==> src/rtl/ctrl_pkg.sv <==
// Shared types and encodings for the multi-cycle control sequencer.
package ctrl_pkg;

    typedef enum logic [2:0] {
        S_IDLE,
        S_FETCH,
        S_DECODE,
        S_EXEC,
        S_WB,
        S_TRAP
    } state_t;

    localparam logic [5:0] OP_RTYPE = 6'b000000;
    localparam logic [5:0] OP_BEQ   = 6'b000100;
    localparam logic [5:0] OP_ADDI  = 6'b001000;
    localparam logic [5:0] OP_LUI   = 6'b001111;
    localparam logic [5:0] OP_ORI   = 6'b001101;
    localparam logic [5:0] OP_SLTIU = 6'b001011;

    localparam logic [2:0] ALU_OP_FUNCT = 3'b000;
    localparam logic [2:0] ALU_OP_SUB   = 3'b001;
    localparam logic [2:0] ALU_OP_ADD   = 3'b010;
    localparam logic [2:0] ALU_OP_LUI   = 3'b011;
    localparam logic [2:0] ALU_OP_OR    = 3'b100;
    localparam logic [2:0] ALU_OP_SLTU  = 3'b101;

endpackage

==> src/rtl/multicycle_op_decode.sv <==
// Combinational opcode decoder: opcode -> legality and datapath control fields.
module multicycle_op_decode
    import ctrl_pkg::*;
(
    input  logic [5:0] op,
    output logic       legal,
    output logic [2:0] alu_op,
    output logic       alu_src,
    output logic       se,
    output logic       reg_dst,
    output logic       is_branch
);

    always_comb begin
        legal     = 1'b1;
        alu_op    = ALU_OP_FUNCT;
        alu_src   = 1'b0;
        se        = 1'b0;
        reg_dst   = 1'b0;
        is_branch = 1'b0;
        case (op)
            OP_RTYPE: begin
                reg_dst = 1'b1;
            end
            OP_BEQ: begin
                alu_op    = ALU_OP_SUB;
                se        = 1'b1;
                is_branch = 1'b1;
            end
            OP_ADDI: begin
                alu_op  = ALU_OP_ADD;
                alu_src = 1'b1;
                se      = 1'b1;
            end
            OP_LUI: begin
                alu_op  = ALU_OP_LUI;
                alu_src = 1'b1;
            end
            OP_ORI: begin
                alu_op  = ALU_OP_OR;
                alu_src = 1'b1;
            end
            OP_SLTIU: begin
                alu_op  = ALU_OP_SLTU;
                alu_src = 1'b1;
                se      = 1'b1;
            end
            default: begin
                legal = 1'b0;
            end
        endcase
    end

endmodule

==> src/rtl/multicycle_ctrl.sv <==
// Multi-cycle control sequencer: fetch handshake, decode, EXEC/WB phase enables
// and retired-instruction counter.
module multicycle_ctrl
    import ctrl_pkg::*;
#(
    parameter int CNT_W = 16
) (
    input  logic             clk_i,
    input  logic             rst_i,
    input  logic             start_i,
    input  logic             stop_i,
    input  logic [5:0]       instr_op_i,
    input  logic             imem_ready_i,
    input  logic             zero_i,
    output logic             imem_req_o,
    output logic             ir_write_o,
    output logic             pc_write_o,
    output logic             pc_src_o,
    output logic             reg_write_o,
    output logic             reg_dst_o,
    output logic             alu_src_o,
    output logic [2:0]       alu_op_o,
    output logic             se_o,
    output logic             busy_o,
    output logic             illegal_o,
    output logic [CNT_W-1:0] retired_o
);

    state_t           state_q, state_d;
    logic [5:0]       op_q;
    logic [CNT_W-1:0] retired_q;
    logic             retire;

    logic [5:0] dec_op;
    logic       dec_legal;
    logic [2:0] dec_alu_op;
    logic       dec_alu_src;
    logic       dec_se;
    logic       dec_reg_dst;
    logic       dec_branch;

    // One decoder serves both the DECODE legality check (op_q not loaded yet)
    // and the EXEC/WB field drive from op_q.
    assign dec_op = (state_q == S_DECODE) ? instr_op_i : op_q;

    multicycle_op_decode u_dec (
        .op        (dec_op),
        .legal     (dec_legal),
        .alu_op    (dec_alu_op),
        .alu_src   (dec_alu_src),
        .se        (dec_se),
        .reg_dst   (dec_reg_dst),
        .is_branch (dec_branch)
    );

    always_ff @(posedge clk_i or posedge rst_i) begin
        if (rst_i) begin
            state_q   <= S_IDLE;
            op_q      <= '0;
            retired_q <= '0;
        end else begin
            state_q <= state_d;
            if (state_q == S_DECODE) begin
                op_q <= instr_op_i;
            end
            if (retire) begin
                retired_q <= retired_q + CNT_W'(1);
            end
        end
    end

    always_comb begin
        state_d     = state_q;
        retire      = 1'b0;
        imem_req_o  = 1'b0;
        ir_write_o  = 1'b0;
        pc_write_o  = 1'b0;
        pc_src_o    = 1'b0;
        reg_write_o = 1'b0;
        reg_dst_o   = 1'b0;
        alu_src_o   = 1'b0;
        alu_op_o    = '0;
        se_o        = 1'b0;
        illegal_o   = 1'b0;
        busy_o      = (state_q != S_IDLE);
        unique case (state_q)
            S_IDLE: begin
                if (start_i) begin
                    state_d = S_FETCH;
                end
            end
            S_FETCH: begin
                imem_req_o = 1'b1;
                ir_write_o = imem_ready_i;
                if (imem_ready_i) begin
                    state_d = S_DECODE;
                end
            end
            S_DECODE: begin
                state_d = dec_legal ? S_EXEC : S_TRAP;
            end
            S_EXEC: begin
                alu_op_o  = dec_alu_op;
                alu_src_o = dec_alu_src;
                se_o      = dec_se;
                if (dec_branch) begin
                    pc_write_o = 1'b1;
                    pc_src_o   = zero_i;
                    retire     = 1'b1;
                    state_d    = stop_i ? S_IDLE : S_FETCH;
                end else begin
                    state_d = S_WB;
                end
            end
            S_WB: begin
                alu_op_o    = dec_alu_op;
                alu_src_o   = dec_alu_src;
                se_o        = dec_se;
                reg_write_o = 1'b1;
                reg_dst_o   = dec_reg_dst;
                pc_write_o  = 1'b1;
                retire      = 1'b1;
                state_d     = stop_i ? S_IDLE : S_FETCH;
            end
            S_TRAP: begin
                illegal_o = 1'b1;
            end
            default: begin
                state_d = S_IDLE;
            end
        endcase
    end

    assign retired_o = retired_q;

endmodule

==> config.mk <==
export PLATFORM = ihp-sg13g2
export DESIGN_NAME = multicycle_ctrl
export DESIGN_NICKNAME = d
export VERILOG_FILES = /design/src/rtl/ctrl_pkg.sv /design/src/rtl/multicycle_op_decode.sv /design/src/rtl/multicycle_ctrl.sv
export SDC_FILE = /design/constraint.sdc
export NUM_CORES = 1
export LEC_CHECK = 0
export ABC_CLOCK_PERIOD_IN_PS = 2500
export BUFFER_PORTS_ARGS = -buffer_cell sg13g2_buf_2
export CORE_MARGIN = 22
export CORE_UTILIZATION = 53
export DETAILED_ROUTE_END_ITERATION = 10
export PLACE_DENSITY_LB_ADDON = 0.25
export SKIP_CTS_REPAIR_TIMING = 1
export SLEW_MARGIN = 10
export SYNTH_ARGS = -nofsm -noshare
export SYNTH_HDL_FRONTEND = slang
export SYNTH_HIERARCHICAL = 1
export SYNTH_SLANG_ARGS = --single-unit
==> constraint.sdc <==
create_clock -name clk_i -period 2.5 [get_ports clk_i]
set_input_delay 0.5 -clock clk_i [delete_from_list [all_inputs] [get_ports clk_i]]
set_output_delay 0.5 -clock clk_i [all_outputs]
set_load 0.03 [all_outputs]
# ---- After elaboration in Yosys (flattened, before gate mapping)
# Cells that the tools add are included.
dict set report word_totals {
  ff_bits 25
}
dict set report op_classes {
  eq_ne 12
  n_addsub 1
  n_bitwise 1
  reduce_logical 8
  mux 25
}
# op n
set op_table {}
lappend op_table {{$eq 6x4->1 const B} 4}
lappend op_table {{$pmux 3 s6} 1}
lappend op_table {{$add 16x1->16 const B} 1}
lappend op_table {{$mux 1} 16}
lappend op_table {{$mux 3} 5}
lappend op_table {{$pmux 3 s5} 1}
lappend op_table {{$eq 3x2->1 const B} 2}
lappend op_table {{$eq 3x3->1 const B} 2}
lappend op_table {{$eq 6x3->1 const B} 1}
lappend op_table {{$logic_not 6->1} 1}
lappend op_table {{$mux 6} 1}
lappend op_table {{$reduce_or 6->1} 1}
lappend op_table {{$ne 2x2->1 const B} 2}
lappend op_table {{$reduce_or 4->1} 1}
lappend op_table {{$eq 3x1->1 const B} 1}
lappend op_table {{$logic_not 3->1} 1}
lappend op_table {{$reduce_and 3->1} 1}
lappend op_table {{$reduce_bool 3->1} 1}
lappend op_table {{$reduce_or 3->1} 1}
lappend op_table {{$pmux 1 s2} 1}
lappend op_table {{$reduce_or 2->1} 1}
lappend op_table {{$not 1->1} 1}

# ---- Logic depth before layout (Yosys ltp)
# Gate-level depths: netlist of the first run.
dict set report depth {
  ltp_word 7
  mapped_depth 13
  mapped_depth_nobuf 10
}

# ---- Cells and area by module
# Netlist of the first run, hierarchy kept.
# mod seq_area_each_um2 area_each_um2 cells_per_inst instances
set by_module_without_submodules {}
lappend by_module_without_submodules {multicycle_ctrl 1224.7 2282.4 118 1}
lappend by_module_without_submodules {multicycle_op_decode 0.0 243.1 25 1}

# ---- Worst setup path after synthesis of the first run
# No wires, ideal clock.
dict set report synth_path {
  kind {reg-to-output}
  start {register state_q[1]}
  end {output port pc_write_o}
  slack_ps 369
  path_buffers 3
  t_required_ps 2000
  arrival_ps 1631
  path_stages_with_launch 13
  cell_sequence {dfrbpq_1 nor2b_2 and2_1 buf_1 mux2_1 nor2_2 nand3b_1 nor2_1 and2_1 a22oi_1 buf_4 buf_8 inv_1}
}
dict set report synth_between {
  elab_chain_len 6
}
# item line
set synth_rtl {}
lappend synth_rtl {{from (decl)} multicycle_ctrl.sv:29} ;# state_t state_q, state_d;
lappend synth_rtl {{from (signal assigned)} multicycle_ctrl.sv:62} ;# state_q <= state_d;
lappend synth_rtl {{$eq 3x2->1} multicycle_ctrl.sv:44} ;# assign dec_op = (state_q == S_DECODE) ? instr_op_i : op_q;
lappend synth_rtl {{$mux 6} -}
lappend synth_rtl {{via dec_op[0]} multicycle_ctrl.sv:34} ;# logic [5:0] dec_op;
lappend synth_rtl {{$eq 6x3->1} multicycle_op_decode.sv:21} ;# case (op)
lappend synth_rtl {{$mux 1} multicycle_op_decode.sv:21}
lappend synth_rtl {{via dec_branch} multicycle_ctrl.sv:40} ;# logic dec_branch;
lappend synth_rtl {{$mux 1} multicycle_ctrl.sv:106} ;# if (dec_branch) begin
lappend synth_rtl {{$pmux 1 s2} multicycle_ctrl.sv:86} ;# unique case (state_q)
lappend synth_rtl {{to (decl)} multicycle_ctrl.sv:17} ;# output logic pc_write_o,
# The timed path passes the listed nets, and every way through them passes these cells.

# ---- Worst setup path after layout of the first run
dict set report layout_path {
  start {register state_q[0]}
  end {output port pc_write_o}
}
# Same word-level chain as after synthesis.

==> key figures, run 1 <==
Critical path
  – Crit-path slowest cell: dfrbpq_1
  – Crit Reg-Reg Startpoint: state_q[0]$_DFFE_PP0P_
  – Crit path from: state_q[0]$_DFFE_PP0P_
  – Worst reg2reg path depth: 12
  – Crit end category: output pin
  – Top cell by count, worst path: inv_1
  – CP required: 2000 ps
  – Arrival time of the worst setup path: 1820 ps
  – Critical path endpoint: pc_write_o
  – Worst R2R End: retired_o[11]$_DFFE_PP0P_
  – Crit path max fanout: 8
  – R2r setup slk: 280 ps
  – CP cell instances: inv_1 > and2_2 > mux2_2 > nor2_2 > nand3b_1 > nor2_1 > and2_1 > a22oi_1 > inv_1 > buf_2
  – Crit-path max cell delay: 250 ps
  – Startpoint types: flip-flop
  – CP Class: reg -> out

Placement
  – HPWL Detailed: 3830 um
  – Pre-CTS setup slack: 194 ps
  – IO buf count: 40
  – GPL Wtd Cong: 0.514

Floorplan
  – Die span in x: 113 um
  – Tap cells: 0
  – Site Rows: 18
  – Die Ht: 113 um
  – DIE AREA: 12800 sq um
  – # IOs: 41
  – Initial Util: 0.541
  – Core area: 4670 sq um

Logic synthesis
  – Gate Count Post-Synth: 143
  – Area contributors post-synth: dfrbpq_1 48%, xor2_1 5.7%, and2_1 5.0%
  – Main synth FF type: dfrbpq_1
  – Ys Warns: 4
  – Cell variety after synth: 32
  – Simple-Gate Fraction of Synth Area: 0.276
  – Post-synthesis mux area share: 0.0431
  – #FFs+latches synth: 25
  – Synthesized area per cell: 17.7 sq um
  – Synth top area share: 0.485
  – Post-Synthesis Cell Area: 2530 sq um
  – Syn nets: 155
  – Largest family of logic cells by synthesized area: simple AND/OR/NAND/NOR gates
  – Post-synthesis xor/xnor area fraction: 0.0977
  – Biggest area consumer among synthesized cells: dfrbpq_1
  – Post-synthesis compound-gate area fraction: 0.0553
  – Post-synthesis sequential area ratio: 0.485

Flow run
  – Max-Cap Viols: 0

Power and ir drop
  – Power Total: 1.35 mW
  – Sw Share: 0.316
  – Worst vdd ir: 3.71 mV
  – P_int: 0.920 mW
  – Clock share of power: 0.095
  – Leak: 121 nW
  – Comb pwr share: 0.368
  – PwrDens: 455 nW/um^2
  – Sequential power share: 0.537
  – Net Switching: 0.426 mW

STA
  – Max-slew violation count: 0
  – Clock skew: 5.74 ps
  – Final Hold Viols: 0
  – Final TNS setup: 0 ps
  – Final worst-path cycle share: 0.927
  – Final min period: 2320 ps
  – Tightest Pin Transition: 235 ps
  – Min setup slack post-route: 182 ps
  – Max-fanout violation count: 0
  – RSZ-0062 raised after global routing: false
  – Slew headroom: 0.906
  – Setup violations, final: 0
  – Max frequency: 431 MHz

Drt
  – Drt drc: 0
  – WL per Instance: 24.6 um
  – Final wirelength: 4800 um
  – Drt first-iter violations: 45
  – Final ANT Viol Nets: 0
  – Vias: 1135
  – First drt pass iteration count: 4
  – Via/cell ratio: 5.82

CTS
  – Sink Count: 25
  – CTS Buf Count: 5
  – CTS tree: done
  – Clock buffer depth: 2
  – H-tree depth: 2
  – Root Driver: buf_2
  – Reg clk slew, reported paths: 70 ps
  – Later-pin clock latency in the skew report: 210 ps

Global routing
  – Gr usage total: 0.0541
  – First-pass GRT wire length: 7400 um
  – Number of global-route vias before repair: 1172
  – Largest net degree at the start of global routing: 9
  – Initial antenna violation count: 0
  – Total grt overflow: 0

Hold path
  – HP Start: retired_o[15]$_DFFE_PP0P_
  – Class of the worst hold path: reg -> reg

Cells and area
  – Fillers: 249
  – Share of post-route cells with drive strength above 1: 0.308
  – Area grow syn2layout: 17.0%
  – Util after Layout: 0.633
  – Inserted Diodes: 0
  – Fin nets: 206

Status
  – Status: finished, final reports clean
-- synth_stat cells, drive strengths merged, types with 5 or more instances --
cell type	number
nand2	9
xor2	10
mux2	6
a21oi	5
nor3	7
nor4	6
and2	14
xnor2	7
or2	6
dfrbpq	25
nor2	10
inv	9
-- worst min-delay path by stage --
stage          slack (ps)                   endpoint  cells past startpoint
2_1_floorplan         300     state_q[1]$_DFFE_PP0P_                      1
3_3_place_gp          270  retired_o[15]$_DFFE_PP0P_                      1
3_5_place_dp          270  retired_o[15]$_DFFE_PP0P_                      1
4_1_cts               290  retired_o[15]$_DFFE_PP0P_                      1
5_1_grt               310  retired_o[15]$_DFFE_PP0P_                      1
6_report              290  retired_o[15]$_DFFE_PP0P_                      1
-- state kept, by name (all words and copies together) (netlist names) --
signal / count
state_q: 3
op_q: 6
retired_o: 16
-- layout make-up --
cell class,instances,area (sq um),area share
clock buffer,5,45.4,0.0153
timing repair buffer,48,421,0.142
sequential,25,1230,0.415
multi-input combinational,105,1200,0.405
inverter,9,49.0,0.0166
clock inverter,3,16.3,0.00552
-- logic make-up after synthesis --
logic type                Yosys count
AOI/OAI and AO/OA                  13
DFF                                25
xor gates and xnor gates           17
muxes                               6
and+or+nand+nor                    69
buffers and inverters              13
-- metrics by stage --
stage / std cells / area, sq um / hold slack [ps]
floorplan: 143 / 2530 / 303
global placement: 187 / 2890 / 268
detailed placement: 187 / 2890 / 269
CTS: 195 / 2950 / 288
global route: 195 / 2960 / 306
finish: 195 / 2960 / 286
-- cells in the final DEF (no fill, tap or decap), types with 5 or more instances in the layout --
| cell type | n |
|---|---|
| buf_1 | 8 |
| dfrbpq_1 | 24 |
| buf_2 | 45 |
| inv_1 | 12 |
| xnor2_1 | 7 |
| xor2_1 | 10 |
| nand2_1 | 9 |
| nor2_1 | 9 |
| nor3_1 | 6 |
| and2_1 | 13 |
| a21oi_1 | 5 |
-- power groups by stage --
stage | sequential (mW) | clock (mW) | combinational, mW
after detailed placement | 0.731 | 0 | 0.491
final | 0.722 | 0.128 | 0.496
after global routing | 0.730 | 0.147 | 0.539
after CTS | 0.720 | 0.132 | 0.496
after global placement | 0.727 | 0 | 0.481
after floorplan | 0.744 | 0 | 0.346
-- metal layers --
layer   share of wire  global-route usage  wire length, um
Metal2           0.56               0.141             2710
Metal3           0.43              0.0833             2050
Metal4         0.0085                   0               41
Metal5              0                   0                0
-- worst max-delay path, delay by kind of cell (launching register included) --
kind | cells | cell delay (ps)
mux | 1 | 240
compound gates | 1 | 120
buf+inv | 3 | 320
simple gates | 5 | 680
flops | 1 | 250
(Power assumes the default switching activity.)
==> run 2, diff against run 1 <==
--- a/config.mk
+++ b/config.mk
@@ -7,8 +7,10 @@
 export LEC_CHECK = 0
 export ABC_CLOCK_PERIOD_IN_PS = 2500
 export BUFFER_PORTS_ARGS = -buffer_cell sg13g2_buf_2
+export CELL_PAD_IN_SITES_DETAIL_PLACEMENT = 2
+export CELL_PAD_IN_SITES_GLOBAL_PLACEMENT = 2
 export CORE_MARGIN = 22
-export CORE_UTILIZATION = 53
+export CORE_UTILIZATION = 35
 export DETAILED_ROUTE_END_ITERATION = 10
 export PLACE_DENSITY_LB_ADDON = 0.25
 export SKIP_CTS_REPAIR_TIMING = 1
==> run 2 against run 1 <==
Net effect:
- fmax is 1.2% lower
- largest power group unchanged
- sequential power is 0.7% higher
- combinational power is 6.2% higher
- sequential share of layout area is 0.70 points lower
==> key figures, run 2 (synthesized netlist as in run 1, its figures left out) <==
Status
  – Status: finished, final reports clean

Cells and area
  – Area grow syn2layout: 19.0%
  – Share of post-route cells with drive strength above 1: 0.308 (+0.000389)
  – Largest register FFs: 16 (unchanged)
  – Commonest non-fill, non-tap cell in the layout: buf_2
  – Fin nets: 209 (+1.5%)
  – FF/Latch Area: 1230 sq um (unchanged)
  – Finished Layout Cells: 198 (+1.5%)
  – Fillers: 475 (+91%)
  – Inserted Diodes: 0 (unchanged)
  – Leading cell types in the layout, fill and taps excluded: 40 x buf_2, 24 x dfrbpq_1, 13 x and2_1
  – Multi-input logic area: 1200 sq um (unchanged)

Global routing
  – Number of global-route vias before repair: 1247 (+6.4%)
  – Total grt overflow: 0 (unchanged)
  – First-pass GRT wire length: 9050 um (+22%)
  – Initial antenna violation count: 0 (unchanged)
  – Largest net degree at the start of global routing: 9 (unchanged)
  – Gr usage total: 0.0500 (-0.00405)

Critical path
  – Arrival time of the worst setup path: 1850 ps (+30 ps)
  – CP Class: reg -> out
  – Crit path max fanout: 8 (unchanged)
  – Startpoint types: flip-flop
  – Worst reg2reg path depth: 11 (-1)
  – R2r setup slk: 350 ps (+70 ps)
  – Crit Reg-Reg Startpoint: state_q[1]$_DFFE_PP0P_
  – Worst R2R End: retired_o[13]$_DFFE_PP0P_
  – CP required: 2000 ps (about the same)
  – Crit end category: output pin

Placement
  – GPL Wtd Cong: 0.502 (-2.4%)
  – Placed cell count: 188 (+0.53%)
  – HPWL Detailed: 4860 um (+27%)
  – IO buf count: 40 (unchanged)

Power and ir drop
  – Leak: 260 nW (+120%)
  – PwrDens: 472 nW/um^2 (+3.6%)
  – Worst vdd ir: 2.00 mV (-46%)
  – Power Total: 1.42 mW (+5.4%)

STA
  – Final min period: 2350 ps (+28.3 ps)
  – Max frequency: 426 MHz (-1.2%)
  – Max-slew violation count: 0 (unchanged)
  – Max-fanout violation count: 0 (unchanged)
  – Final worst-path cycle share: 0.939 (+0.0113)
  – Slew headroom: 0.908 (+0.00181)
  – Setup violations, final: 0 (unchanged)
  – RSZ-0062 raised after global routing: false
  – Clock skew: 3.04 ps (-2.70 ps)
  – Hold WS: 300 ps (+14.2 ps)
  – Tightest Pin Transition: 231 ps (-4.53 ps)
  – Final Hold Viols: 0 (unchanged)

Drt
  – WL per Instance: 29.0 um (+18%)
  – First drt pass iteration count: 4 (unchanged)
  – Final wirelength: 5740 um (+20%)
  – Drt first-iter violations: 30 (-33%)
  – Vias: 1123 (-1.1%)
  – Via/cell ratio: 5.67 (-2.6%)
  – Final ANT Viol Nets: 0 (unchanged)
  – Drt drc: 0 (unchanged)

CTS
  – CTS Buf Count: 5 (unchanged)
  – CTS tree: done
  – Reg clk slew, reported paths: 50 ps (-20 ps)
  – Later-pin clock latency in the skew report: 190 ps (-20 ps)
  – Clock buffer depth: 2 (unchanged)
  – H-tree depth: 2 (unchanged)
  – Root Driver: buf_4
  – Sink Count: 25 (unchanged)

Floorplan
  – Core area: 7030 sq um (+50%)
  – DIE AREA: 16600 sq um (+30%)
  – Initial Util: 0.360 (-0.181)
  – Die Ht: 129 um (+14%)
  – Tap cells: 0 (unchanged)
  – Site Rows: 22 (+4)
  – Die span in x: 129 um (+14%)
  – # IOs: 41 (unchanged)

Flow run
  – Max-Cap Viols: 0 (unchanged)

Hold path
  – Class of the worst hold path: reg -> reg
  – WHS Path Cells: 1 (unchanged)
  – HP Start: retired_o[5]$_DFFE_PP0P_
  – WHS Endpoint: retired_o[5]$_DFFE_PP0P_
==> run 2: cell types whose count changed in the layout (fill, tap and decap cells not counted), sizes merged <==
| cell | before | now |
|---|---|---|
| buf | 53 | 56 |
==> run 2: where the power goes <==
part	total [mW]	switching, mW	internal, mW
Sequential	0.727	0.0572	0.670
Combinational	0.527	0.313	0.214
Clock	0.165	0.0869	0.0776
Total	1.42	0.457	0.961
==> run 2: how the worst max path moves through the flow <==
stage | endpoint | cells after the start | slack, ps | start
after floorplan | pc_write_o | 12 | 370 | state_q[1]$_DFFE_PP0P_
after global placement | pc_write_o | 10 | 320 | state_q[1]$_DFFE_PP0P_
after detailed placement | retired_o[13]$_DFFE_PP0P_ | 11 | 210 | state_q[1]$_DFFE_PP0P_
after CTS | pc_write_o | 10 | -1 | state_q[1]$_DFFE_PP0P_
after global routing | pc_write_o | 10 | 1 | state_q[1]$_DFFE_PP0P_
final | pc_write_o | 10 | 150 | state_q[1]$_DFFE_PP0P_
==> run 2: metrics by stage <==
step | cell area, sq um | util | TNS [ps] | setup slack [ps]
global placement | 2890 | 0.412 | 0 | 322
finish | 3010 | 0.428 | 0 | 154
detailed placement | 2890 | 0.412 | 0 | 213
global route | 3010 | 0.428 | 0 | 1.45
CTS | 2980 | 0.425 | -1.33 | -1.33
floorplan | 2530 | - | 0 | 369
==> run 2: routing by layer <==
layer | routed length, um | up-vias | GRT usage
Metal3 | 2120 | 0 | 0.0642
Metal5 | 0 | - | 0
Metal1 | - | 612 | -
Metal2 | 3630 | 511 | 0.147
Metal4 | 0 | 0 | 0
==> run 2: layout make-up <==
cell class | count | area share
Multi-Input combinational cell | 105 | 0.398
Clock inverter | 3 | 0.00543
Sequential cell | 25 | 0.408
Clock buffer | 5 | 0.0241
Inverter | 9 | 0.0169
Timing Repair Buffer | 51 | 0.147
==> run 2: critical path, stage by stage (launching register included) <==
cell and delay (ps):
dfrbpq_2 230, nor2b_2 150, and2_2 180, mux2_2 250
nor2_2 100, nand3b_1 160, nor2_1 130, and2_1 140
a22oi_1 140, inv_1 60, buf_2 120
==> run 3, diff against run 2 <==
--- a/config.mk
+++ b/config.mk
@@ -6,7 +6,7 @@
 export NUM_CORES = 1
 export LEC_CHECK = 0
 export ABC_CLOCK_PERIOD_IN_PS = 2500
-export BUFFER_PORTS_ARGS = -buffer_cell sg13g2_buf_2
+export BUFFER_PORTS_ARGS = -buffer_cell sg13g2_buf_4
 export CELL_PAD_IN_SITES_DETAIL_PLACEMENT = 2
 export CELL_PAD_IN_SITES_GLOBAL_PLACEMENT = 2
 export CORE_MARGIN = 22
==> run 3 against run 2 <==
Net effect:
- register-to-register slack improved by 70 ps
- flip-flop and latch count is the same
- final cell count increased by 0.51%
- sequential share of layout area fell by 2.8 points
- critical endpoint unchanged
- largest power group unchanged
==> key figures, run 3 (synthesized netlist as in run 1, its figures left out) <==
Cells and area
  – Largest register FFs: 16 (unchanged)
  – Fillers: 466 (-1.9%)
  – Area grow syn2layout: 27.8%
  – Share of post-route cells with drive strength above 1: 0.296 (-0.0116)
  – Leading cell types in the layout, fill and taps excluded: 45 x buf_4, 24 x dfrbpq_1, 13 x and2_1
  – Design area: 3230 sq um (+7.4%)
  – Commonest non-fill, non-tap cell in the layout: buf_4
  – Fin nets: 210 (+0.48%)
  – Util after Layout: 0.459 (+0.0315)
  – Inserted Diodes: 0 (unchanged)

Drt
  – Metal3 wire length: 2230 um (+5.2%)
  – WL Metal2: 3440 um (-5.3%)
  – Metal4 routed WL: 89 um (+89 um)
  – First drt pass iteration count: 4 (unchanged)
  – Final wirelength: 5750 um (+0.16%)
  – Vias: 1149 (+2.3%)
  – Drt first-iter violations: 51 (+70%)
  – Final ANT Viol Nets: 0 (unchanged)
  – Via/cell ratio: 5.77 (+1.8%)
  – WL per Instance: 28.9 um (-0.35%)
  – Drt drc: 0 (unchanged)

Floorplan
  – # IOs: 41 (unchanged)
  – Site Rows: 22 (unchanged)
  – Core area: 7030 sq um (unchanged)
  – DIE AREA: 16600 sq um (unchanged)
  – Tap cells: 0 (unchanged)
  – Initial Util: 0.360 (unchanged)
  – Die span in x: 129 um (unchanged)
  – Die Ht: 129 um (unchanged)

CTS
  – CTS tree: done
  – H-tree depth: 2 (unchanged)
  – Root Driver: buf_4
  – Later-pin clock latency in the skew report: 200 ps (about the same)
  – Clock buffer depth: 2 (unchanged)
  – Reg clk slew, reported paths: 50 ps (about the same)
  – CTS Buf Count: 5 (unchanged)
  – Sink Count: 25 (unchanged)

Power and ir drop
  – Net Switching: 0.459 mW (+0.42%)
  – Sequential power share: 0.499 (-0.014)
  – Leak: 251 nW (-3.5%)
  – Worst vdd ir: 4.25 mV (+110%)
  – P_int: 0.996 mW (+3.6%)
  – Sw Share: 0.315 (-0.00674)
  – Clock share of power: 0.116 (about the same)
  – Comb pwr share: 0.386 (+0.015)
  – PwrDens: 451 nW/um^2 (-4.5%)

STA
  – Final worst-path cycle share: 0.922 (-0.0161)
  – Max-slew violation count: 0 (unchanged)
  – Slew headroom: 0.905 (-0.00333)
  – Final Hold Viols: 0 (unchanged)
  – Max-fanout violation count: 0 (unchanged)
  – Tightest Pin Transition: 239 ps (+8.35 ps)
  – Final TNS setup: 0 ps (unchanged)
  – Final min period: 2310 ps (-40.3 ps)
  – Setup violations, final: 0 (unchanged)
  – RSZ-0062 raised after global routing: false
  – Hold WS: 288 ps (-11.8 ps)
  – Max frequency: 434 MHz (+1.7%)
  – Clock skew: 7.46 ps (+4.42 ps)

Global routing
  – Initial antenna violation count: 0 (unchanged)
  – Largest net degree at the start of global routing: 9 (unchanged)
  – Gr usage total: 0.0491 (-0.000944)
  – First-pass GRT wire length: 8680 um (-4.1%)
  – Total grt overflow: 0 (unchanged)
  – Number of global-route vias before repair: 1233 (-1.1%)

Placement
  – HPWL Detailed: 4790 um (-1.3%)
  – Post-DP Area: 3100 sq um (+7.3%)
  – GPL Wtd Cong: 0.492 (-2.0%)
  – IO buf count: 40 (unchanged)

Critical path
  – Startpoint types: flip-flop
  – Crit path max fanout: 7 (-1)
  – CP Class: reg -> out
  – CP required: 2000 ps (about the same)
  – Crit end category: output pin
  – Arrival time of the worst setup path: 1810 ps (-40 ps)

Status
  – Status: finished, final reports clean

Hold path
  – Class of the worst hold path: reg -> reg

Flow run
  – Max-Cap Viols: 0 (unchanged)
-- run 3: cell types whose count changed in the layout (fill, tap and decap cells not counted) --
cell and change:
inv_2 -1, inv_1 +1, mux2_2 -1, buf_2 -40
mux2_1 +1, buf_4 +40, buf_1 +1
-- run 3: layout make-up --
type / count / area (sq um) / area share
Clock buffer: 5 / 72.6 / 0.0225
Clock inverter: 3 / 16.3 / 0.00506
Inverter: 9 / 49.0 / 0.0152
Multi-Input combinational cell: 105 / 1200 / 0.370
Sequential cell: 25 / 1230 / 0.380
Timing Repair Buffer: 52 / 668 / 0.207
-- run 3: critical path: stages, from the launching register on --
cell	delay [ps]
dfrbpq_2	230
nor2b_2	160
and2_2	160
mux2_1	240
nor2_2	100
nand3b_1	150
nor2_1	120
and2_1	140
a22oi_1	130
inv_1	70
buf_4	110
-- run 3: path summary, 6_finish.rpt --
kind,start,to,slack [ps],cells after the start
max in group asynchronous,rst_i,op_q[4]$_DFF_PP0_,1390,4
hold / removal,retired_o[15]$_DFFE_PP0P_,retired_o[15]$_DFFE_PP0P_,290,1
hold reg to reg,retired_o[15]$_DFFE_PP0P_,retired_o[15]$_DFFE_PP0P_,290,1
min in group asynchronous,rst_i,state_q[1]$_DFFE_PP0P_,660,2
setup reg to reg,state_q[1]$_DFFE_PP0P_,retired_o[10]$_DFFE_PP0P_,420,11
setup / recovery,state_q[1]$_DFFE_PP0P_,pc_write_o,190,10
-- run 3: per-layer routing --
layer | up-vias | GRT usage | part of all wire
Metal1 | 616 | - | -
Metal2 | 520 | 0.140 | 0.60
Metal3 | 13 | 0.0659 | 0.39
Metal4 | 0 | 0 | 0.015
Metal5 | - | 0 | 0
-- run 3: power groups by stage --
stage | logic, mW | clock network [mW] | registers (mW)
after floorplan | 0.346 | 0 | 0.744
after global placement | 0.537 | 0 | 0.728
after detailed placement | 0.553 | 0 | 0.735
after CTS | 0.557 | 0.176 | 0.726
after global routing | 0.605 | 0.189 | 0.735
final | 0.561 | 0.168 | 0.726
-- run 3: through the flow --
step                      std cells  power, mW  worst slack (ps)
after floorplan                 143       1.09               369
after global placement          187       1.27               325
after detailed placement        187       1.29               210
after CTS                       195       1.46             -31.6
after global routing            199       1.53              41.5
final                           199       1.46               194
